`src/rtl/execute_stage_mc_if.sv`:
```
// ID/EX -> EX -> EX/MEM signal bundle for the multi-cycle execute stage.
// master drives the ID/EX side and consumes EX/MEM; slave is the execute stage.
interface execute_stage_mc_if #(
   parameter int WIDTH = 32,
   parameter int RA_W  = 5
);
   logic             id_ex_valid;
   logic             mem_to_reg_wr;
   logic             reg_wr_en;
   logic             mem_wr_en;
   logic             alu_src_sel;
   logic [2:0]       alu_ctrl;
   logic [1:0]       forwardA_ex;
   logic [1:0]       forwardB_ex;
   logic [RA_W-1:0]  id_ex_rs;
   logic [RA_W-1:0]  id_ex_rt;
   logic [RA_W-1:0]  reg_wr_addr;
   logic [WIDTH-1:0] reg_data1;
   logic [WIDTH-1:0] reg_data2;
   logic [WIDTH-1:0] sign_imm_ext;
   logic [WIDTH-1:0] wb_reg_wr_data;
   logic             mem_stall;
   logic             ex_flush;

   logic             ex_stall;
   logic [RA_W-1:0]  ex_rs;
   logic [RA_W-1:0]  ex_rt;
   logic [RA_W-1:0]  ex_reg_wr_addr;
   logic             ex_reg_wr_en;
   logic             ex_mem_to_reg_wr;
   logic             ex_mem_valid;
   logic             ex_mem_reg_wr_en;
   logic             ex_mem_mem_wr_en;
   logic             ex_mem_mem_to_reg_wr;
   logic [RA_W-1:0]  ex_mem_reg_wr_addr;
   logic [WIDTH-1:0] ex_mem_alu_result;
   logic [WIDTH-1:0] ex_mem_mem_wr_data;

   modport master (
      output id_ex_valid, mem_to_reg_wr, reg_wr_en, mem_wr_en, alu_src_sel, alu_ctrl,
             forwardA_ex, forwardB_ex, id_ex_rs, id_ex_rt, reg_wr_addr,
             reg_data1, reg_data2, sign_imm_ext, wb_reg_wr_data, mem_stall, ex_flush,
      input  ex_stall, ex_rs, ex_rt, ex_reg_wr_addr, ex_reg_wr_en, ex_mem_to_reg_wr,
             ex_mem_valid, ex_mem_reg_wr_en, ex_mem_mem_wr_en, ex_mem_mem_to_reg_wr,
             ex_mem_reg_wr_addr, ex_mem_alu_result, ex_mem_mem_wr_data
   );

   modport slave (
      input  id_ex_valid, mem_to_reg_wr, reg_wr_en, mem_wr_en, alu_src_sel, alu_ctrl,
             forwardA_ex, forwardB_ex, id_ex_rs, id_ex_rt, reg_wr_addr,
             reg_data1, reg_data2, sign_imm_ext, wb_reg_wr_data, mem_stall, ex_flush,
      output ex_stall, ex_rs, ex_rt, ex_reg_wr_addr, ex_reg_wr_en, ex_mem_to_reg_wr,
             ex_mem_valid, ex_mem_reg_wr_en, ex_mem_mem_wr_en, ex_mem_mem_to_reg_wr,
             ex_mem_reg_wr_addr, ex_mem_alu_result, ex_mem_mem_wr_data
   );
endinterface

```
`src/rtl/execute_stage_mc.sv`:
```
// Execute stage: operand forwarding, single-cycle ALU, iterative shift-add
// multiplier and the EX/MEM pipeline register with stall/flush handling.
module execute_stage_mc #(
   parameter int WIDTH     = 32,
   parameter int RA_W      = 5,
   parameter int MUL_CNT_W = $clog2(WIDTH) + 1
) (
   input  logic              clk_i,
   input  logic              reset_i,
   execute_stage_mc_if.slave ex_if
);
   localparam logic [2:0] OP_AND = 3'b000;
   localparam logic [2:0] OP_OR  = 3'b001;
   localparam logic [2:0] OP_ADD = 3'b010;
   localparam logic [2:0] OP_MUL = 3'b011;
   localparam logic [2:0] OP_SUB = 3'b110;
   localparam logic [2:0] OP_SLT = 3'b111;
   localparam logic [MUL_CNT_W-1:0] CNT_ONE  = MUL_CNT_W'(1);
   localparam logic [MUL_CNT_W-1:0] LAST_CNT = MUL_CNT_W'(WIDTH - 1);

   typedef enum logic [1:0] {S_IDLE, S_BUSY, S_DONE} mul_state_e;

   mul_state_e           state_q;
   logic [WIDTH-1:0]     mcand_q, mplier_q, acc_q;
   logic [MUL_CNT_W-1:0] cnt_q;

   logic             valid_q, valid_d;
   logic             rwe_q, rwe_d;
   logic             mwe_q, mwe_d;
   logic             m2r_q, m2r_d;
   logic [RA_W-1:0]  addr_q, addr_d;
   logic [WIDTH-1:0] res_q, res_d;
   logic [WIDTH-1:0] wdata_q, wdata_d;

   logic [WIDTH-1:0] op_a, st_data, op_b, alu_res;
   logic             is_mul, mul_issue;

   always_comb begin
      case (ex_if.forwardA_ex)
         2'b01:   op_a = ex_if.wb_reg_wr_data;
         2'b10:   op_a = res_q;
         default: op_a = ex_if.reg_data1;
      endcase
      case (ex_if.forwardB_ex)
         2'b01:   st_data = ex_if.wb_reg_wr_data;
         2'b10:   st_data = res_q;
         default: st_data = ex_if.reg_data2;
      endcase
      op_b = ex_if.alu_src_sel ? ex_if.sign_imm_ext : st_data;
   end

   // MUL yields 0 here; its product comes from the accumulator in S_DONE.
   always_comb begin
      alu_res = '0;
      case (ex_if.alu_ctrl)
         OP_AND:  alu_res = op_a & op_b;
         OP_OR:   alu_res = op_a | op_b;
         OP_ADD:  alu_res = op_a + op_b;
         OP_SUB:  alu_res = op_a - op_b;
         OP_SLT:  alu_res = {{(WIDTH-1){1'b0}}, ($signed(op_a) < $signed(op_b))};
         default: alu_res = '0;
      endcase
   end

   assign is_mul    = (ex_if.alu_ctrl == OP_MUL);
   assign mul_issue = (state_q == S_IDLE) && ex_if.id_ex_valid && is_mul &&
                      !ex_if.ex_flush && !ex_if.mem_stall;

   always_ff @(posedge clk_i or posedge reset_i) begin
      if (reset_i) begin
         state_q  <= S_IDLE;
         mcand_q  <= '0;
         mplier_q <= '0;
         acc_q    <= '0;
         cnt_q    <= '0;
      end else if (ex_if.ex_flush) begin
         state_q <= S_IDLE;
      end else if (!ex_if.mem_stall) begin
         case (state_q)
            S_IDLE: if (mul_issue) begin
               mcand_q  <= op_a;
               mplier_q <= op_b;
               acc_q    <= '0;
               cnt_q    <= '0;
               state_q  <= S_BUSY;
            end
            S_BUSY: begin
               if (mplier_q[0]) acc_q <= acc_q + mcand_q;
               mcand_q  <= mcand_q << 1;
               mplier_q <= mplier_q >> 1;
               cnt_q    <= cnt_q + CNT_ONE;
               // cnt counts iterations already done, so this is the WIDTH-th one
               if (cnt_q == LAST_CNT) state_q <= S_DONE;
            end
            S_DONE:  state_q <= S_IDLE;
            default: state_q <= S_IDLE;
         endcase
      end
   end

   assign ex_if.ex_stall = mul_issue || (state_q == S_BUSY) ||
                           ((state_q == S_DONE) && ex_if.mem_stall) ||
                           (ex_if.mem_stall && ex_if.id_ex_valid);

   always_comb begin
      valid_d = valid_q;
      rwe_d   = rwe_q;
      mwe_d   = mwe_q;
      m2r_d   = m2r_q;
      addr_d  = addr_q;
      res_d   = res_q;
      wdata_d = wdata_q;
      if (ex_if.ex_flush ||
          (!ex_if.mem_stall && ((state_q == S_BUSY) || ((state_q == S_IDLE) && is_mul)))) begin
         valid_d = 1'b0;
         rwe_d   = 1'b0;
         mwe_d   = 1'b0;
         m2r_d   = 1'b0;
         addr_d  = '0;
         res_d   = '0;
         wdata_d = '0;
      end else if (!ex_if.mem_stall) begin
         valid_d = ex_if.id_ex_valid;
         rwe_d   = ex_if.reg_wr_en & ex_if.id_ex_valid;
         mwe_d   = ex_if.mem_wr_en & ex_if.id_ex_valid;
         m2r_d   = ex_if.mem_to_reg_wr & ex_if.id_ex_valid;
         addr_d  = ex_if.reg_wr_addr;
         res_d   = (state_q == S_DONE) ? acc_q : alu_res;
         wdata_d = st_data;
      end
   end

   always_ff @(posedge clk_i or posedge reset_i) begin
      if (reset_i) begin
         valid_q <= 1'b0;
         rwe_q   <= 1'b0;
         mwe_q   <= 1'b0;
         m2r_q   <= 1'b0;
         addr_q  <= '0;
         res_q   <= '0;
         wdata_q <= '0;
      end else begin
         valid_q <= valid_d;
         rwe_q   <= rwe_d;
         mwe_q   <= mwe_d;
         m2r_q   <= m2r_d;
         addr_q  <= addr_d;
         res_q   <= res_d;
         wdata_q <= wdata_d;
      end
   end

   assign ex_if.ex_rs                = ex_if.id_ex_rs;
   assign ex_if.ex_rt                = ex_if.id_ex_rt;
   assign ex_if.ex_reg_wr_addr       = ex_if.reg_wr_addr;
   assign ex_if.ex_reg_wr_en         = ex_if.reg_wr_en;
   assign ex_if.ex_mem_to_reg_wr     = ex_if.mem_to_reg_wr;
   assign ex_if.ex_mem_valid         = valid_q;
   assign ex_if.ex_mem_reg_wr_en     = rwe_q;
   assign ex_if.ex_mem_mem_wr_en     = mwe_q;
   assign ex_if.ex_mem_mem_to_reg_wr = m2r_q;
   assign ex_if.ex_mem_reg_wr_addr   = addr_q;
   assign ex_if.ex_mem_alu_result    = res_q;
   assign ex_if.ex_mem_mem_wr_data   = wdata_q;
endmodule

```
`src/flat_wrapper.sv`:
```
// flat-port wrapper written by rule: the top's interface ports become plain ports
module execute_stage_mc_flat 
#(
   parameter int WIDTH     = 32,
   parameter int RA_W      = 5,
   parameter int MUL_CNT_W = $clog2(WIDTH) + 1
)
  (clk_i, reset_i, ex_if_id_ex_valid, ex_if_mem_to_reg_wr, ex_if_reg_wr_en, ex_if_mem_wr_en, ex_if_alu_src_sel, ex_if_alu_ctrl, ex_if_forwardA_ex, ex_if_forwardB_ex, ex_if_id_ex_rs, ex_if_id_ex_rt, ex_if_reg_wr_addr, ex_if_reg_data1, ex_if_reg_data2, ex_if_sign_imm_ext, ex_if_wb_reg_wr_data, ex_if_mem_stall, ex_if_ex_flush, ex_if_ex_stall, ex_if_ex_rs, ex_if_ex_rt, ex_if_ex_reg_wr_addr, ex_if_ex_reg_wr_en, ex_if_ex_mem_to_reg_wr, ex_if_ex_mem_valid, ex_if_ex_mem_reg_wr_en, ex_if_ex_mem_mem_wr_en, ex_if_ex_mem_mem_to_reg_wr, ex_if_ex_mem_reg_wr_addr, ex_if_ex_mem_alu_result, ex_if_ex_mem_mem_wr_data);
  execute_stage_mc_if #(.WIDTH(WIDTH), .RA_W(RA_W)) ex_if_i ();
  input  logic clk_i;
  input  logic reset_i;
  input wire logic [$bits(ex_if_i.id_ex_valid)-1:0] ex_if_id_ex_valid;
  input wire logic [$bits(ex_if_i.mem_to_reg_wr)-1:0] ex_if_mem_to_reg_wr;
  input wire logic [$bits(ex_if_i.reg_wr_en)-1:0] ex_if_reg_wr_en;
  input wire logic [$bits(ex_if_i.mem_wr_en)-1:0] ex_if_mem_wr_en;
  input wire logic [$bits(ex_if_i.alu_src_sel)-1:0] ex_if_alu_src_sel;
  input wire logic [$bits(ex_if_i.alu_ctrl)-1:0] ex_if_alu_ctrl;
  input wire logic [$bits(ex_if_i.forwardA_ex)-1:0] ex_if_forwardA_ex;
  input wire logic [$bits(ex_if_i.forwardB_ex)-1:0] ex_if_forwardB_ex;
  input wire logic [$bits(ex_if_i.id_ex_rs)-1:0] ex_if_id_ex_rs;
  input wire logic [$bits(ex_if_i.id_ex_rt)-1:0] ex_if_id_ex_rt;
  input wire logic [$bits(ex_if_i.reg_wr_addr)-1:0] ex_if_reg_wr_addr;
  input wire logic [$bits(ex_if_i.reg_data1)-1:0] ex_if_reg_data1;
  input wire logic [$bits(ex_if_i.reg_data2)-1:0] ex_if_reg_data2;
  input wire logic [$bits(ex_if_i.sign_imm_ext)-1:0] ex_if_sign_imm_ext;
  input wire logic [$bits(ex_if_i.wb_reg_wr_data)-1:0] ex_if_wb_reg_wr_data;
  input wire logic [$bits(ex_if_i.mem_stall)-1:0] ex_if_mem_stall;
  input wire logic [$bits(ex_if_i.ex_flush)-1:0] ex_if_ex_flush;
  output wire logic [$bits(ex_if_i.ex_stall)-1:0] ex_if_ex_stall;
  output wire logic [$bits(ex_if_i.ex_rs)-1:0] ex_if_ex_rs;
  output wire logic [$bits(ex_if_i.ex_rt)-1:0] ex_if_ex_rt;
  output wire logic [$bits(ex_if_i.ex_reg_wr_addr)-1:0] ex_if_ex_reg_wr_addr;
  output wire logic [$bits(ex_if_i.ex_reg_wr_en)-1:0] ex_if_ex_reg_wr_en;
  output wire logic [$bits(ex_if_i.ex_mem_to_reg_wr)-1:0] ex_if_ex_mem_to_reg_wr;
  output wire logic [$bits(ex_if_i.ex_mem_valid)-1:0] ex_if_ex_mem_valid;
  output wire logic [$bits(ex_if_i.ex_mem_reg_wr_en)-1:0] ex_if_ex_mem_reg_wr_en;
  output wire logic [$bits(ex_if_i.ex_mem_mem_wr_en)-1:0] ex_if_ex_mem_mem_wr_en;
  output wire logic [$bits(ex_if_i.ex_mem_mem_to_reg_wr)-1:0] ex_if_ex_mem_mem_to_reg_wr;
  output wire logic [$bits(ex_if_i.ex_mem_reg_wr_addr)-1:0] ex_if_ex_mem_reg_wr_addr;
  output wire logic [$bits(ex_if_i.ex_mem_alu_result)-1:0] ex_if_ex_mem_alu_result;
  output wire logic [$bits(ex_if_i.ex_mem_mem_wr_data)-1:0] ex_if_ex_mem_mem_wr_data;
  assign ex_if_i.id_ex_valid = ex_if_id_ex_valid;
  assign ex_if_i.mem_to_reg_wr = ex_if_mem_to_reg_wr;
  assign ex_if_i.reg_wr_en = ex_if_reg_wr_en;
  assign ex_if_i.mem_wr_en = ex_if_mem_wr_en;
  assign ex_if_i.alu_src_sel = ex_if_alu_src_sel;
  assign ex_if_i.alu_ctrl = ex_if_alu_ctrl;
  assign ex_if_i.forwardA_ex = ex_if_forwardA_ex;
  assign ex_if_i.forwardB_ex = ex_if_forwardB_ex;
  assign ex_if_i.id_ex_rs = ex_if_id_ex_rs;
  assign ex_if_i.id_ex_rt = ex_if_id_ex_rt;
  assign ex_if_i.reg_wr_addr = ex_if_reg_wr_addr;
  assign ex_if_i.reg_data1 = ex_if_reg_data1;
  assign ex_if_i.reg_data2 = ex_if_reg_data2;
  assign ex_if_i.sign_imm_ext = ex_if_sign_imm_ext;
  assign ex_if_i.wb_reg_wr_data = ex_if_wb_reg_wr_data;
  assign ex_if_i.mem_stall = ex_if_mem_stall;
  assign ex_if_i.ex_flush = ex_if_ex_flush;
  assign ex_if_ex_stall = ex_if_i.ex_stall;
  assign ex_if_ex_rs = ex_if_i.ex_rs;
  assign ex_if_ex_rt = ex_if_i.ex_rt;
  assign ex_if_ex_reg_wr_addr = ex_if_i.ex_reg_wr_addr;
  assign ex_if_ex_reg_wr_en = ex_if_i.ex_reg_wr_en;
  assign ex_if_ex_mem_to_reg_wr = ex_if_i.ex_mem_to_reg_wr;
  assign ex_if_ex_mem_valid = ex_if_i.ex_mem_valid;
  assign ex_if_ex_mem_reg_wr_en = ex_if_i.ex_mem_reg_wr_en;
  assign ex_if_ex_mem_mem_wr_en = ex_if_i.ex_mem_mem_wr_en;
  assign ex_if_ex_mem_mem_to_reg_wr = ex_if_i.ex_mem_mem_to_reg_wr;
  assign ex_if_ex_mem_reg_wr_addr = ex_if_i.ex_mem_reg_wr_addr;
  assign ex_if_ex_mem_alu_result = ex_if_i.ex_mem_alu_result;
  assign ex_if_ex_mem_mem_wr_data = ex_if_i.ex_mem_mem_wr_data;
  execute_stage_mc #(.WIDTH(WIDTH), .RA_W(RA_W), .MUL_CNT_W(MUL_CNT_W)) u_core (.clk_i(clk_i), .reset_i(reset_i), .ex_if(ex_if_i));
endmodule
```
`config.mk`:
```
export PLATFORM = asap7
export DESIGN_NAME = execute_stage_mc_flat
export DESIGN_NICKNAME = d
export VERILOG_FILES = /design/src/rtl/execute_stage_mc_if.sv /design/src/rtl/execute_stage_mc.sv /design/src/flat_wrapper.sv
export SDC_FILE = /design/constraint.sdc
export NUM_CORES = 1
export LEC_CHECK = 0
export ABC_AREA = 1
export BUFFER_PORTS_ARGS = -buffer_cell BUFx2_ASAP7_75t_R
export CAP_MARGIN = 25
export CORE_UTILIZATION = 35
export CORNER = BC
export CTS_BUF_LIST = BUFx2_ASAP7_75t_R
export DETAILED_ROUTE_END_ITERATION = 8
export PLACE_DENSITY = 0.55
export SYNTH_ARGS = -nofsm -noshare
export SYNTH_HDL_FRONTEND = slang
export SYNTH_SLANG_ARGS = --single-unit
```
`constraint.sdc`:
```
# times in ps, capacitances in fF
create_clock -name clk_i -period 460 [get_ports clk_i]
set_clock_uncertainty 15 [all_clocks]
set_input_delay 46 -clock clk_i [delete_from_list [all_inputs] [get_ports clk_i]]
set_output_delay 46 -clock clk_i [all_outputs]
set_load 5 [all_outputs]
```
`asap7_excerpts/config.mk`:
```
# Excerpt of asap7/config.mk
# A value set with ?= is a default, which the design's own settings replace.
export DONT_USE_CELLS          = *x1p*_ASAP7* *xp*_ASAP7*
export DONT_USE_CELLS          += SDF* ICG*
export IO_PLACER_H             ?= M4
export IO_PLACER_V             ?= M5
export MIN_ROUTING_LAYER       ?= M2
export MIN_CLK_ROUTING_LAYER   ?= M4
export MAX_ROUTING_LAYER       ?= M7
```
`asap7_excerpts/tech.lef`:
```
# Excerpt of asap7/lef/asap7_tech_1x_201209.lef
LAYER M1
  TYPE ROUTING ;
  DIRECTION VERTICAL ;
  PITCH 0.036 ;
  WIDTH 0.018 ;
END M1
LAYER M2
  TYPE ROUTING ;
  DIRECTION HORIZONTAL ;
  WIDTH 0.018 ;
  PITCH 0.045 0.036 ;
END M2
LAYER M3
  TYPE ROUTING ;
  DIRECTION VERTICAL ;
  PITCH 0.036 ;
  WIDTH 0.018 ;
END M3
LAYER M4
  TYPE ROUTING ;
  DIRECTION HORIZONTAL ;
  PITCH 0.048 ;
  WIDTH 0.024 ;
END M4
LAYER M5
  TYPE ROUTING ;
  DIRECTION VERTICAL ;
  PITCH 0.048 ;
  WIDTH 0.024 ;
END M5
LAYER M6
  TYPE ROUTING ;
  DIRECTION HORIZONTAL ;
  PITCH 0.064 ;
  WIDTH 0.032 ;
END M6
LAYER M7
  TYPE ROUTING ;
  DIRECTION VERTICAL ;
  PITCH 0.064 ;
  WIDTH 0.032 ;
  TYPE ROUTING ;
  DIRECTION VERTICAL ;
END M7
# Excerpt of asap7/lef/asap7sc7p5t_28_R_1x_220121a.lef
SITE asap7sc7p5t
  CLASS CORE ;
  SIZE 0.054 BY 0.270 ;
END asap7sc7p5t
```
`asap7_excerpts/setRC.tcl`:
```
# Excerpt of asap7/setRC.tcl
# kohm/um and fF/um, for estimates until the routed wires are extracted.
set_layer_rc -layer M2 -resistance 4.62311E-02 -capacitance 1.84542E-01
set_layer_rc -layer M3 -resistance 3.63251E-02 -capacitance 1.53955E-01
set_layer_rc -layer M4 -resistance 2.03083E-02 -capacitance 1.89434E-01
set_layer_rc -layer M5 -resistance 1.93005E-02 -capacitance 1.71593E-01
set_layer_rc -layer M6 -resistance 1.18619E-02 -capacitance 1.76146E-01
set_layer_rc -layer M7 -resistance 1.25311E-02 -capacitance 1.47030E-01
set_wire_rc -signal -resistance 3.23151E-02 -capacitance 1.73323E-01
set_wire_rc -clock -resistance 5.13971E-02 -capacitance 1.44549E-01
```
`asap7_excerpts/cells.lib`:
```
/* An excerpt, not the whole library; the values are those that the flow read. Cells: for some kinds
   of gate, the type with the most instances after synthesis (run 1). It also covers part of the
   worst setup path after layout (run 1). Delay tables are given for some arcs of that path. The
   other tables are samples, cut to their first index points. All files have the units and
   conditions of the first. Other cells, attributes and tables are omitted. */
/* asap7/lib/NLDM/asap7sc7p5t_INVBUF_RVT_FF_nldm_220122.lib.gz */
library (asap7sc7p5t_INVBUF_RVT_FF_nldm_211120) {
  delay_model : table_lookup;
  capacitive_load_unit (1,ff);
  leakage_power_unit : "1pW";
  time_unit : "1ps";
  voltage_unit : "1V";
  nom_temperature : 0;
  nom_voltage : 0.77;
  operating_conditions (PVT_0P77V_0C) {
    process : 1;
    temperature : 0;
    voltage : 0.77;
  }
  lu_table_template (delay_template_7x7_x1) {
    variable_1 : input_net_transition;
    variable_2 : total_output_net_capacitance;
  }
  cell (INVx1_ASAP7_75t_R) {
    area : 0.04374;
    leakage_power () {
      value : 32.6162;
    }
    pin (Y) {
      direction : output;
      function : "!A";
      max_capacitance : 46.08;
      timing () {
        related_pin : "A";
        timing_sense : negative_unate;
        timing_type : combinational;
        cell_fall (delay_template_7x7_x1) {
          index_1 ("5, 10, 20, 40, 80, 160, 320");
          index_2 ("0.72, 1.44, 2.88, 5.76, 11.52, 23.04, 46.08");
          values ( \
            "4.69356, 6.37879, 9.72935, 16.3992, 29.7051, 56.2699, 109.458", \
            "5.91043, 7.93671, 11.3697, 17.9746, 31.2557, 57.8164, 110.967", \
            "7.4414, 10.1602, 14.3589, 21.2492, 34.4354, 61.0358, 114.182", \
            "9.35102, 13.0167, 18.6943, 27.2499, 40.9069, 67.4718, 120.526", \
            "11.6061, 16.525, 24.021, 35.6269, 53.035, 80.1167, 133.667", \
            "14.0438, 20.6049, 30.6629, 45.8437, 69.4384, 104.651, 159.314", \
            "15.9662, 24.7547, 38.2493, 58.9832, 90.5531, 137.12, 207.424" \
          );
        }
      }
    }
    pin (A) {
      direction : input;
      capacitance : 0.683716;
    }
  }
}
/* asap7/lib/NLDM/asap7sc7p5t_SIMPLE_RVT_FF_nldm_211120.lib.gz */
library (asap7sc7p5t_SIMPLE_RVT_FF_nldm_250407) {
  lu_table_template (delay_template_7x7) {
    variable_1 : input_net_transition;
    variable_2 : total_output_net_capacitance;
  }
  power_lut_template (power_template_7x7) {
    variable_1 : input_transition_time;
    variable_2 : total_output_net_capacitance;
  }
  cell (NAND2x1_ASAP7_75t_R) {
    area : 0.08748;
    cell_leakage_power : 73.0228;
    leakage_power () {
      value : 73.0228;
    }
    pin (Y) {
      direction : output;
      function : "(!A) + (!B)";
      max_capacitance : 46.08;
    }
    pin (A) {
      direction : input;
      capacitance : 1.07898;
    }
    pin (B) {
      direction : input;
      capacitance : 1.08055;
    }
  }
  cell (NOR2x1_ASAP7_75t_R) {
    area : 0.08748;
    cell_leakage_power : 45.8729;
    leakage_power () {
      value : 45.8729;
    }
    pin (Y) {
      direction : output;
      function : "(!A * !B)";
      max_capacitance : 46.08;
      timing () {
        related_pin : "A";
        timing_sense : negative_unate;
        timing_type : combinational;
        cell_fall (delay_template_7x7) {
          index_1 ("5, 10, 20, 40, 80, 160, 320");
          index_2 ("0.72, 1.44, 2.88, 5.76, 11.52, 23.04, 46.08");
          values ( \
            "6.96654, 8.75091, 12.1944, 18.948, 32.341, 59.0431, 112.399", \
            "8.47459, 10.2766, 13.7406, 20.5226, 33.9263, 60.629, 113.963", \
            "10.7685, 13.0528, 16.8839, 23.7075, 37.1277, 63.8568, 117.242", \
            "13.8616, 16.8677, 21.8466, 29.9675, 43.6113, 70.3589, 123.718", \
            "18.0619, 21.9238, 28.4973, 39.1519, 55.9191, 83.3349, 136.721", \
            "23.8376, 28.8276, 37.3514, 51.4132, 73.4674, 107.691, 162.808", \
            "31.9482, 38.4618, 49.5851, 67.7862, 96.8577, 141.957, 211.3" \
          );
        }
      }
      internal_power () {
        related_pin : "B";
        rise_power (power_template_7x7) {
          index_1 ("5, 10, 20");
          index_2 ("0.72, 1.44, 2.88");
          values ( \
            "0.582777, 0.596245, 0.607077", \
            "0.567803, 0.578972, 0.593691", \
            "0.565157, 0.570824, 0.580211" \
          );
        }
      }
    }
    pin (A) {
      direction : input;
      capacitance : 1.08944;
    }
    pin (B) {
      direction : input;
      capacitance : 1.10419;
    }
  }
}
```
; ---- Word-level counts from Yosys, hierarchy flattened
; Cells that the tools add are included.
[word_totals]
word_cells = 96
out_inout_bits = 91
ff_bits = 177
input_bits = 159
[op_classes]
eq_ne = 18
reduce_logical = 21
muxes = 33
n_addsub = 4
magnitude_cmp = 1
bitwise_logic = 7
[ops]
columns = operator, n
row1 = 32-bit 2-to-1 mux, 10
row2 = 32-bit case mux with 2 select lines, 5
row3 = 32-bit case mux with 5 select lines, 1
row4 = 32-bit adder, 2
row5 = 32-bit bitwise AND, 1
row6 = 32-bit less-than comparator, 1
row7 = 32-bit bitwise OR, 1
row8 = 32-bit subtractor, 1
row9 = 6-bit case mux with 2 select lines, 1
row10 = 5-bit 2-to-1 mux, 2
row11 = 1-bit logical AND, 8
row12 = 1-bit 2-to-1 mux, 8
row13 = 2-bit 2-to-1 mux, 4
row14 = 2-bit by 1-bit inequality test with 1-bit output (second input constant), 4
row15 = 6-bit by 1-bit adder with 6-bit output (second input constant), 1
row16 = 2-bit by 1-bit equality test with 1-bit output (second input constant), 3
row17 = 2-bit equality test (second input constant), 3
row18 = 3-bit by 2-bit equality test with 1-bit output (second input constant), 2
row19 = 3-bit equality test (second input constant), 2
row20 = 6-bit by 5-bit equality test with 1-bit output (second input constant), 1
row21 = 6-bit 2-to-1 mux, 1
row22 = 3-bit by 2-bit inequality test with 1-bit output (second input constant), 2
row23 = 1-bit logical OR, 5
row24 = 5-bit AND reduction, 1
row25 = 10 further kinds, 14

; ---- Depth between registers and ports, before layout
; Gate-level depths: netlist (run 1).
[depth]
ltp_word = 9
ltp_mapped = 21
ltp_nobuf = 19

; ---- Least setup slack after synthesis (run 1)
; No wires, ideal clock.
[synth_path]
kind = input to register
start = input port ex_if_forwardB_ex[1]
end = register u_core.res_q[26], in the netlist u_core.ex_if.ex_mem_alu_result[26]
path_buffers = 2
required_ps = 430.0
path_slack_ps = 101.2
arrival_time_ps = 328.8
setup_ps = 15.0
path_stages = 18
path_cell_list = BUFx12f XNOR2x1 BUFx6f NAND2x2 INVx1 OAI21x1 NAND2x2 FAx1 AOI21x1 OAI21x1 OAI21x1 AOI21x1 NOR2x1 OAI21x1 NAND2x1 OAI21x1 NOR2x1 OAI21x1
[synth_between]
elab_chain_len = 8
word_cells_on_any_way = 12
classes_between = add/sub: 2 / eq/ne: 2 / mux: 6 / bitwise: 2
[synth_rtl]
columns = element, line_no
row1 = start: declaration, flat_wrapper.sv:19  ; input wire logic [$bits(ex_if_i.forwardB_ex)-1:0] ex_if_forwardB_ex;
row2 = 2-bit equality test or 2-bit by 1-bit equality test with 1-bit output (tied branches), execute_stage_mc.sv:44  ; case (ex_if.forwardB_ex)
row3 = 32-bit case mux with 2 select lines (*), execute_stage_mc.sv:44
row4 = 32-bit 2-to-1 mux (*), execute_stage_mc.sv:49  ; op_b = ex_if.alu_src_sel ? ex_if.sign_imm_ext : st_data;
row5 = 32-bit subtractor (tied with other cells), execute_stage_mc.sv:59  ; OP_SUB: alu_res = op_a - op_b;
row6 = 32-bit case mux with 5 select lines (*), execute_stage_mc.sv:55  ; case (ex_if.alu_ctrl)
row7 = 32-bit 2-to-1 mux (*), execute_stage_mc.sv:128  ; res_d = (state_q == S_DONE) ? acc_q : alu_res;
row8 = 32-bit 2-to-1 mux (*), execute_stage_mc.sv:122  ; end else if (!ex_if.mem_stall) begin
row9 = 32-bit 2-to-1 mux (*), execute_stage_mc.sv:113  ; if (ex_if.ex_flush ||
row10 = end signal: assignment, execute_stage_mc.sv:148  ; res_q <= res_d;
row11 = end: declaration, execute_stage_mc.sv:32  ; logic [WIDTH-1:0] res_q, res_d;
; Every way passes the cells marked *; elsewhere a longest branch is shown, timed or not. The select of a mux whose other input is x is not followed.
; A chain may end at the register's enable or synchronous reset.

; ---- Final worst setup path (run 1)
[layout_path]
start = register u_core.state_q[0]
end = register u_core.wdata_q[23], in the netlist u_core.ex_if.ex_mem_mem_wr_data[23]
[layout_between]
elab_chain_len = 6
word_cells_on_any_way = 8
classes_between = eq/ne: 2 / mux: 1 / reduce/logical: 5
[layout_rtl]
columns = element, line_no
row1 = start: declaration, execute_stage_mc.sv:23  ; mul_state_e state_q;
row2 = start signal: assignment, execute_stage_mc.sv:71  ; state_q <= S_IDLE;
row3 = start signal: assignment, execute_stage_mc.sv:77  ; state_q <= S_IDLE;
row4 = start signal: assignment, execute_stage_mc.sv:85  ; state_q <= S_BUSY;
row5 = 2-bit zero test, execute_stage_mc.sv:114  ; (!ex_if.mem_stall && ((state_q == S_BUSY) || ((state_q == S_IDLE) && is_mul)))) begin
row6 = 1-bit logical AND, execute_stage_mc.sv:114
row7 = 1-bit logical OR (*), execute_stage_mc.sv:114
row8 = 1-bit logical AND (*), execute_stage_mc.sv:114
row9 = 1-bit logical OR (*), execute_stage_mc.sv:113
row10 = 2-bit by 1-bit inequality test with 1-bit output (no line) or 32-bit 2-to-1 mux (tied branches), n/a
row11 = end signal: assignment, execute_stage_mc.sv:149  ; wdata_q <= wdata_d;
row12 = end: declaration, execute_stage_mc.sv:33  ; logic [WIDTH-1:0] wdata_q, wdata_d;
; Every way passes the cells marked *; elsewhere a longest branch is shown, timed or not.

; ---- The excerpt's cells in the synthesized netlist (run 1)
[synth_cells_by_type]
columns = cell_type, n, total_area_um2
row1 = INVx1, 403, 17.627
row2 = NOR2x1, 365, 31.930
row3 = NAND2x1, 325, 28.431
row4 = types not in the excerpt (42), 1709, 242.684
row5 = all cells, 2802, 320.673

; ---- Cell delays on the worst setup path of the routed design (run 1)
; With extracted wires. A load is pins plus wire; the timer also models wire resistance, so a delay can differ from the table's value at that load.
[layout_path_start]
kind = register to register
launch_clock_arrival_ps = 77.1
[layout_arcs]
columns = cell_type, arc, edges, input_wire_delay_ps, in_slew_ps, load_cap_fF, cell_delay_ps, out_arrival_ps
row1 = DFFASRHQNx1, CLK -> QN, rise -> rise, 0.0, 43.4, 11.73, 80.4, 157.5
row2 = NOR2x1, A -> Y, rise -> fall, 0.4, 81.1, 1.56, 22.5, 180.4
row3 = BUFx3, A -> Y, fall -> fall, 0.2, 25.6, 53.04, 36.8, 217.4
row4 = INVx2, A -> Y, fall -> rise, 21.0, 122.1, 2.46, 22.1, 260.5
row5 = NAND2x1, B -> Y, rise -> fall, 0.2, 28.0, 1.27, 10.2, 270.8
row6 = NOR2x1, A -> Y, fall -> rise, 0.1, 13.2, 1.49, 10.8, 281.7
row7 = INVx1, A -> Y, rise -> fall, 0.1, 15.3, 27.51, 65.2, 347.1
row8 = BUFx3, A -> Y, fall -> fall, 12.2, 153.2, 10.51, 44.7, 403.9
row9 = OAI22x1, A1 -> Y, fall -> rise, 2.7, 27.2, 0.77, 11.1, 417.8
row10 = BUFx2, A -> Y, rise -> rise, 0.1, 37.9, 0.82, 19.4, 437.2
[layout_path_end]
arrival_time_ps = 437.3
required_ps = 511.6
path_slack_ps = 74.3

==> qor.csv, run 1 <==
metric;value;unit
diodes;0;
start_util;0.354;
setup_viol;0;
cts.path.max_buffers;2;
rows;111;
die_x;32.3;um
status;finished clean;
timing.fmax;2590;MHz
vias;28400;
io_buffers;229;
synth_area_leaders;DFFASRHQNx1 (21%), NOR2x1 (10%), OAI21x1 (9.9%);
crit_fanout;51;
io-pin-count;250;
ctsHtreeMaxLevel;4;
leakagePower;0.206;uW
syn-mean-instance-area;0.114;um^2
drt-m2-wl;4.25;mm
start_kind;flip-flop;
syn_to_final_growth;14.9;%
route.m4.wl;1.18;mm
final_antenna_net_count;0;
grt_first_pass_wirelength;15.8;mm
layout.nets;3537;
synth-async-reset-ratio;1.00;
insertion_delay;80;ps
r2r_slack;74;ps
cts.clk_slew.worst_paths;43;ps
rsz0062_at_grt;no;
netlist.area_leader.share;0.209;
yosysUniqueCellTypes;45;
route.detailed.drc;0;
fin_crit;386;ps
drive_gt1_frac;0.276;
fin_crit_sh;0.838;
worstSetupPathType;flip-flop to flip-flop;
wire_per_inst;3.07;um
hold_class;primary input to flip-flop;
vias_per_cell;7.74;
cts_buffers;17;
yosysSeqAreaShare;0.209;
nFillCells;5027;
gp_congestion;0.651;
grt_usage;0.128;
cts_tree;done;
dp_hpwl;9.22;mm
synth_warnings;1;
fp.coreArea;906;um^2
drt_pre_antenna_iters;4;
grt_max_degree;73;
routed_wl;11.2;mm
cp.required;512;ps
crit_arrival;437;ps
grt_pass1_vias;23900;
synth_area;321;um^2
dieArea;1040;um^2
timing.setup.tns;0;ps
syn-instance-count;2802;
worstMarginPinSlew;190;ps
place_area;348;um^2
vdd_drop_max;3.76;mV
drv_slew;0;
cp-end-kind;flip-flop;
grt.overflow.total;0;
synth_ff_type;DFFASRHQNx1;
cellPowerDensity;10400;nW/um^2
clkSinkCount;177;
die_height;32.3;um
cts_root_buf;BUFx2;
yosysTopAreaCell;DFFASRHQNx1;
fin_area;369;um^2
ys_ff_latch;177;
max_cap_viol_count;0;
maxSlewHeadroom;0.407;
first_iter_violations;500;
hold_viol;0;
wl_m3;5.50;mm
utilization;0.407;
==> metrics by stage <==
step | power [uW] | setup WS, ps | hold slack, ps | instances
after CTS | 3830 | 80.3 | 0.0381 | 3644
after floorplan | 3040 | 65.5 | 21.8 | 2978
after detailed placement | 3410 | 21.0 | 23.0 | 3418
final | 3840 | 74.3 | 5.80 | 3665
after global placement | 3410 | 23.3 | 22.7 | 3418
after global routing | 3970 | 67.4 | 0.200 | 3665
==> Yosys cell counts (53+ instances only) <==
cell         count
NOR2x1         365
AO21x1         189
AND2x2         112
OAI21x1        272
NAND2x1        325
INVx1          403
AOI21x1        218
DFFASRHQNx1    177
OAI22x1         89
AND3x1          68
NAND3x1         66
BUFx2           95
XOR2x2          59
AO32x1          53
==> placed cells by master (no fill, tap or decap), drive strengths merged, types with 4 or more instances in the layout <==
cell type | synthesis | routed
NAND2 | 376 | 376
AOI21 | 218 | 218
NOR2 | 392 | 392
DFFASRHQN | 177 | 177
OA21 | 47 | 47
MAJ | 7 | 7
NOR3 | 8 | 8
TIEHI | 1 | 177
AOI22 | 20 | 20
AND3 | 69 | 69
AO221 | 7 | 7
AO21 | 189 | 189
INV | 438 | 444
AND2 | 113 | 113
XNOR2 | 11 | 11
XOR2 | 61 | 61
OAI22 | 89 | 89
OR2 | 22 | 22
OA211 | 22 | 22
FA | 4 | 4
NAND3 | 72 | 72
OAI21 | 272 | 272
BUF | 123 | 517
CKINVDC | 0 | 9
AO32 | 53 | 53
==> worst max-delay path, stage by stage, from the launching register on <==
cell,delay [ps]
DFFASRHQNx1,80
NOR2x1,23
BUFx3,37
INVx2,22
NAND2x1,10
NOR2x1,11
INVx1,65
BUFx3,45
OAI22x1,11
BUFx2,19
==> worst paths after layout <==
| path | start | to | cells after the start |
|---|---|---|---|
| hold reg to reg | u_core.mplier_q[3] | u_core.mplier_q[3] | 1 |
| setup reg to reg | u_core.state_q[0] | u_core.ex_if.ex_mem_mem_wr_data[23] | 9 |
| min in group asynchronous | reset_i | u_core.cnt_q[1] | 7 |
| max in group asynchronous | reset_i | u_core.ex_if.ex_mem_alu_result[12] | 7 |
| hold / removal | ex_if_sign_imm_ext[28] | u_core.mplier_q[28] | 5 |
| setup / recovery | u_core.state_q[0] | u_core.ex_if.ex_mem_mem_wr_data[23] | 9 |
==> state kept, by name, indices dropped and copies added, names as in the netlist, 2 cells and up <==
name	count
u_core.ex_if.ex_mem_mem_wr_data	32
u_core.ex_if.ex_mem_reg_wr_addr	5
u_core.state_q	2
u_core.acc_q	32
u_core.cnt_q	6
u_core.mplier_q	32
u_core.mcand_q	32
u_core.ex_if.ex_mem_alu_result	32
==> cell families after synthesis <==
kind of cell             count (synthesis)  share of synthesized area
AND/OR/NAND/NOR                       1054                      0.323
AO/OA/AOI/OAI                          926                      0.330
buffers and inverters                  561                     0.0966
flip-flops                             177                      0.209
XOR/XNOR                                72                     0.0361
adder cells (fa/ha/maj)                 11                    0.00541
other                                    1                   0.000136
==> power by group <==
| part | switching (uW) | internal (uW) |
|---|---|---|
| Clock | 276 | 89.1 |
| Combinational | 1510 | 1030 |
| Sequential | 219 | 720 |
==> repair_timing <==
item,CTS,global route
resized for setup,0,0
hold endpoints to repair,121,20
hold buffers,194,21
setup buffers,0,0
==> layer usage <==
layer  global-route usage  part of all wire  vias up
M1                      -                 -    10200
M2                  0.296              0.38    16000
M3                  0.262              0.49     2007
M4                 0.0353              0.10      179
M5                 0.0257             0.025        6
M6                      0            0.0013        2
M7                      0                 0        -
==> area by class of cell <==
cell class / count / area [um^2] / area share
clock buffers: 17 / 1.24 / 0.00336
flip-flops and latches: 177 / 67.1 / 0.182
tie cells: 177 / 7.74 / 0.0210
repair buffers: 500 / 38.4 / 0.104
multi-input cells: 2063 / 223 / 0.604
well taps: 278 / 8.11 / 0.0220
inverters: 438 / 20.0 / 0.0542
clock inverters: 15 / 3.51 / 0.00953
Note: power is estimated with default switching activity, not from simulation.
==> inputs of run 2 (changes only) <==
ABC_AREA = 0   (was 1)
PLACE_DENSITY = 0.57   (was 0.55)
clock period = 330 ps   (was 460 ps; I/O delays follow)
==> qor.csv, run 2 <==
metric;value;unit;change
cts.path.max_buffers;2;;unchanged
final_cell_mix;BUFx2 (514), BUFx3 (507), NAND2x1 (247);;
crit_arrival;434;ps;-3 ps
rows;107;;-3.6%
fin_cells;3706;;+1.1%
synth_ff_type;DFFASRHQNx1;;
grt_pass1_vias;25900;;+8.2%
routed_wl;10.2;mm;-9.1%
place_area;363;um^2;+4.1%
clkPwrFrac;0.094;;about the same
io_buffers;229;;unchanged
wire_per_inst;2.76;um;-10%
drt_pre_antenna_iters;6;;+2
final_common_cell;BUFx2;;
grt.overflow.total;0;;unchanged
timing.setup.tns;-1184;ps;-1184 ps
p_sw_frac;0.420;;-0.101
cts.clk_slew.worst_paths;38;ps;-6 ps
power_frac_seq;0.225;;-0.019
ctsHtreeMaxLevel;4;;unchanged
fin_area;389;um^2;+5.5%
maxSlewHeadroom;0.316;;-0.0901
syn-instance-count;2353;;-16%
dieArea;960;um^2;-7.8%
synth_area;294;um^2;-8.3%
timing.fmax;2590;MHz;about the same
power_frac_comb;0.681;;+0.020
cp-startpoint;u_core.mcand_q[0];;
cp.depth;15;;+6
wl_m3;5.23;mm;-5.0%
reg2reg_to;u_core.acc_q[31];;
rr_worst_depth;15;;+6
layout_setup_ws;-56.0;ps;-130 ps
dp_hpwl;8.08;mm;-12%
rsz0062_at_grt;yes;;
synth_simple_gate_area_share;0.238;;-0.0847
cpMaxStageDelayCell;DFFASRHQNx1;;
violations;negative setup slack;;
cts_buffers;17;;unchanged
cp.required;378;ps;-133 ps
yosysTopAreaCell;DFFASRHQNx1;;
hold_class;primary input to flip-flop;;
path_cells;OR2x2 > FAx1 > FAx1 > MAJx2 > MAJx2 > OA21x2 > OAI21x1 > AOI21x1 > OA21x2 > OA21x2 > OA21x2 > OA21x2 > XOR2x2 > AND3x1 > AO21x1;;
layout.nets;3588;;+1.4%
r2r_slack;-56;ps;-130 ps
ys_ff_latch;177;;unchanged
fp.coreArea;836;um^2;-7.7%
crit_top_cell;OA21x2;;
grt_first_pass_wirelength;15.0;mm;-5.1%
clkSinkCount;177;;unchanged
whs;8.45;ps;+2.65 ps
timing.rr.start;u_core.mcand_q[0];;
leakagePower;0.243;uW;+18%
vdd_drop_max;6.39;mV;+70%
cts_root_buf;BUFx2;;
grt_usage;0.126;;-0.00190
start_kind;flip-flop;;
synth_warnings;1;;unchanged
setup_viol;40;;+40
die_x;31.0;um;-4.0%
vias;29000;;+2.3%
syn_to_final_growth;32.3;%;
cellPowerDensity;12600;nW/um^2;+20%
worstMarginPinSlew;219;ps;+28.8 ps
synth-async-reset-ratio;1.00;;unchanged
synth_fa_ha_area_frac;0.0434;;+0.0380
route.m4.wl;1.05;mm;-11%
critPathTopFamily;compound AO/OA/AOI/OAI gates;;
yosysMostFrequentCell;NAND2x1;;
dp_slack;-65.7;ps;-86.7 ps
synth_xor_area_frac;0.0580;;+0.0218
p_int;2830;uW;+54%
synth_area_leaders;DFFASRHQNx1 (23%), NAND2x1 (7.5%), OA211x2 (5.1%);;
grt_max_degree;72;;-1.4%
die_height;31.0;um;-4.0%
synth_compound_area_frac;0.354;;+0.0248
drive_gt1_frac;0.536;;+0.260
insertion_delay;77;ps;-2 ps
gp_congestion;0.662;;+1.7%
fin_crit;386;ps;+0.267 ps
critPathBufInv;0;;-5
netlist.area_leader.share;0.228;;+0.0190
crit_end;u_core.acc_q[31];;
io-pin-count;250;;unchanged
status;finished, violations left;;
cts_tree;done;;
drv_slew;0;;unchanged
dp.cells;3379;;-1.1%
crit_fanout;3;;-94%
worstSetupPathType;flip-flop to flip-flop;;
first_iter_violations;769;;+54%
yosysSeqAreaShare;0.228;;+0.0190
route.detailed.drc;0;;unchanged
yosysUniqueCellTypes;52;;+16%
diodes;0;;unchanged
start_util;0.352;;-0.00225
syn-mean-instance-area;0.125;um^2;+9.2%
vias_per_cell;7.83;;+1.2%
max_cap_viol_count;0;;unchanged
p_sw;2050;uW;+2.5%
synth_comb_area_leader;compound AO/OA/AOI/OAI gates;;
synthTopCellsByCount;NAND2x1 (251), DFFASRHQNx1 (177), INVx1 (172), BUFx2 (166), AO21x1 (163);;
final_antenna_net_count;0;;unchanged
drt-m2-wl;3.51;mm;-17%
fin_crit_sh;1.17;;+0.331
hold_viol;0;;unchanged
cp_slowest_stage_delay;49;ps;-31 ps
cp-end-kind;flip-flop;;
run 2: cells by family after synthesis:
| group | after synthesis |
|---|---|
| compound gates | 834 |
| flops | 177 |
| buf+inv | 367 |
| simple gates | 773 |
| other cells | 1 |
| fa+ha+maj | 95 |
| xor+xnor | 106 |
run 2: layout make-up:
| class | count | area, um^2 |
|---|---|---|
| clock buffers | 18 | 1.31 |
| clock inverters | 14 | 1.94 |
| fillers | 4300 | 447 |
| inverters | 176 | 8.02 |
| multi-input cells | 1808 | 205 |
| flip-flops and latches | 177 | 67.1 |
| well taps | 268 | 7.81 |
| tie cells | 177 | 7.74 |
| repair buffers | 1068 | 90.2 |
run 2: layer usage:
layer,share of wire,GRT usage,vias to the layer above
M7,0,0,-
M6,0.0017,0.00219,2
M5,0.040,0.0368,16
M4,0.10,0.0283,332
M3,0.51,0.271,2066
M2,0.34,0.271,16200
M1,-,-,10400
run 2: stage by stage:
stage	power [uW]	util
2_1_floorplan	3510	-
6_report	4880	0.465
3_3_place_gp	4220	0.434
5_1_grt	5030	0.465
4_1_cts	4830	0.463
3_5_place_dp	4240	0.434
run 2: worst register-to-register path: stages, from the launching register on:
cell	delay, ps
DFFASRHQNx1	49
OR2x2	21
FAx1	32
FAx1	27
MAJx2	27
MAJx2	21
OA21x2	20
OAI21x1	15
AOI21x1	12
OA21x2	21
OA21x2	20
OA21x2	20
OA21x2	18
XOR2x2	26
AND3x1	18
AO21x1	12
run 2: how the worst min path moves through the flow:
stage / startpoint / endpoint / slack, ps / depth (start not counted)
after floorplan: ex_if_reg_wr_addr[0] / u_core.ex_if.ex_mem_reg_wr_addr[0] / 20 / 1
final: ex_if_sign_imm_ext[11] / u_core.mplier_q[11] / 8 / 6
after CTS: ex_if_wb_reg_wr_data[31] / u_core.mcand_q[31] / 0.3 / 6
after detailed placement: u_core.ex_if.ex_mem_mem_wr_data[21] / u_core.ex_if.ex_mem_mem_wr_data[21] / 24 / 1
after global routing: ex_if_sign_imm_ext[18] / u_core.mplier_q[18] / 0.2 / 6
after global placement: u_core.mplier_q[6] / u_core.mplier_q[6] / 23 / 1
run 2: timing repair:
action / in CTS / in global routing
hold endpoints to repair: 138 / 5
hold buffers: 261 / 6
pin swaps: 74 / 40
endpoints found under the setup margin: 43 / 43
gates resized for setup: 23 / 5
setup buffers: 19 / 12
run 2: power by group through the flow:
| stage | logic [uW] | registers [uW] | clock network [uW] |
|---|---|---|---|
| floorplan | 2460 | 1050 | 0 |
| global route | 3430 | 1110 | 491 |
| finish | 3320 | 1100 | 460 |
| CTS | 3260 | 1100 | 465 |
| detailed placement | 3130 | 1120 | 0 |
| global placement | 3110 | 1110 | 0 |
==> inputs of run 3 (changes only) <==
CTS_BUF_LIST = BUFx4_ASAP7_75t_R   (was BUFx2_ASAP7_75t_R)
==> qor.csv, run 3 (same netlist as run 2, synthesis figures left out) <==
metric;value;unit;change
start_util;0.352;;unchanged
grt.overflow.total;0;;unchanged
cts_buffers;17;;unchanged
drt_pre_antenna_iters;4;;-2
hold_class;primary input to flip-flop;;
crit_end;u_core.acc_q[31];;
timing.setup.tns;-1065;ps;+120 ps
first_iter_violations;623;;-19%
diodes;0;;unchanged
route.detailed.drc;0;;unchanged
maxSlewHeadroom;0.355;;+0.0381
hold_viol;0;;unchanged
grt_max_degree;72;;unchanged
ctsHtreeMaxLevel;4;;unchanged
p_int;2850;uW;+0.82%
cts.clk_slew.worst_paths;24;ps;-13 ps
vias;28600;;-1.4%
final_antenna_net_count;0;;unchanged
syn_to_final_growth;29.6;%;
drv_slew;0;;unchanged
dp_slack;-65.7;ps;unchanged
setup_viol;39;;-2.5%
cts_root_buf;BUFx4;;
whs_path_depth;5;;-1
timing.rr.start;u_core.mcand_q[0];;
p_sw_frac;0.417;;-0.00334
wire_per_inst;2.80;um;+1.7%
p_sw;2040;uW;-0.55%
power_frac_seq;0.224;;about the same
dp_hpwl;8.08;mm;unchanged
crit_fanout;3;;unchanged
worstMarginPinSlew;207;ps;-12.2 ps
cts.path.max_buffers;2;;unchanged
p_total;4890;uW;+0.24%
cp.required;369;ps;-9 ps
gp_congestion;0.662;;unchanged
layout_setup_ws;-52.1;ps;+3.83 ps
crit_arrival;421;ps;-13 ps
fp.coreArea;836;um^2;unchanged
die_x;31.0;um;unchanged
io_buffers;229;;unchanged
timing.fmax;2620;MHz;+1.0%
cp-end-kind;flip-flop;;
final_cell_mix;BUFx3 (507), BUFx2 (394), NAND2x1 (247);;
max_cap_viol_count;0;;unchanged
wl_m3;5.17;mm;-1.1%
insertion_delay;67;ps;-10 ps
drt-m2-wl;3.49;mm;-0.54%
nFillCells;4321;;+0.49%
cts_tree;done;;
die_height;31.0;um;unchanged
reg2reg_to;u_core.acc_q[31];;
fin_crit_sh;1.16;;-0.0116
vias_per_cell;7.95;;+1.5%
clkPwrFrac;0.104;;+0.010
cellPowerDensity;12800;nW/um^2;+2.3%
rr_worst_depth;15;;unchanged
rows;107;;unchanged
dieArea;960;um^2;unchanged
cp-startpoint;u_core.mcand_q[0];;
clkSinkCount;177;;unchanged
fin_crit;382;ps;-3.83 ps
route.m4.wl;1.03;mm;-1.5%
utilization;0.456;;-0.00919
r2r_slack;-52;ps;+4 ps
vdd_drop_max;6.11;mV;-4.5%
final_common_cell;BUFx3;;
status;finished, violations left;;
io-pin-count;250;;unchanged
layout.nets;3483;;-2.9%
grt_first_pass_wirelength;14.7;mm;-1.5%
leakagePower;0.237;uW;-2.3%
grt_usage;0.124;;-0.00172
violations;negative setup slack;;
rsz0062_at_grt;yes;;
grt_pass1_vias;25300;;-2.4%
worstSetupPathType;flip-flop to flip-flop;;
routed_wl;10.1;mm;-1.2%
drive_gt1_frac;0.521;;-0.0152
start_kind;flip-flop;;
power_frac_comb;0.672;;-0.009
[run 3: changes by cell type in the layout (fill, tap and decap cells not counted), sizes merged]
cell / change
BUF: -105
[run 3: worst min-delay path by stage]
stage,from,to,slack [ps]
floorplan,ex_if_reg_wr_addr[0],u_core.ex_if.ex_mem_reg_wr_addr[0],20
global placement,u_core.mplier_q[6],u_core.mplier_q[6],23
detailed placement,u_core.ex_if.ex_mem_mem_wr_data[21],u_core.ex_if.ex_mem_mem_wr_data[21],24
CTS,ex_if_wb_reg_wr_data[28],u_core.ex_if.ex_mem_mem_wr_data[28],0.01
global route,ex_if_alu_ctrl[1],u_core.ex_if.ex_mem_alu_result[0],0.6
finish,ex_if_alu_ctrl[1],u_core.ex_if.ex_mem_alu_result[0],7
[run 3: critical path: stages, from the launching register on]
cell	delay (ps)
DFFASRHQNx1	46
OR2x2	21
FAx1	31
FAx1	26
MAJx2	27
MAJx2	21
OA21x2	20
OAI21x1	14
AOI21x1	11
OA21x2	20
OA21x2	19
OA21x2	19
OA21x2	18
XOR2x2	26
AND3x1	18
AO21x1	12
[run 3: final cells by class]
class                           instances  area [um^2]  area share
Clock buffer                           18         1.84     0.00482
Clock inverter                         14         1.94     0.00509
Inverter                              176         7.99      0.0210
Multi-Input combinational cell       1808          205       0.537
Sequential cell                       177         67.1       0.176
Tap cell                              268         7.81      0.0205
Tie cell                              177         7.74      0.0203
Timing Repair Buffer                  963         82.1       0.215
[run 3: repair_timing]
| action | in CTS | in global routing |
|---|---|---|
| setup endpoints to repair | 42 | 42 |
| hold endpoints to repair | 114 | 1 |
| hold buffers | 164 | 1 |
| gates resized for setup | 18 | 4 |
| pin swaps | 59 | 34 |
| setup buffers | 16 | 14 |
[run 3: stage by stage]
step / cell area, um^2 / cells / hold slack [ps]
after floorplan: 303 / 2529 / 19.6
after global placement: 363 / 3379 / 23.2
after detailed placement: 363 / 3379 / 23.6
after CTS: 380 / 3590 / 0.0127
after global routing: 381 / 3601 / 0.611
final: 381 / 3601 / 6.65
[run 3: routing by layer]
| layer | part of all wire | global-route usage |
|---|---|---|
| M2 | 0.35 | 0.268 |
| M5 | 0.038 | 0.0343 |
| M4 | 0.10 | 0.0305 |
| M6 | 0.0021 | 0.00161 |
| M7 | 0 | 0 |
| M3 | 0.51 | 0.266 |
[run 3: power by group through the flow]
stage | logic, uW | clock network [uW] | registers, uW
finish | 3290 | 509 | 1100
global route | 3390 | 542 | 1110
CTS | 3230 | 515 | 1100
detailed placement | 3130 | 0 | 1120
global placement | 3110 | 0 | 1110
floorplan | 2460 | 0 | 1050
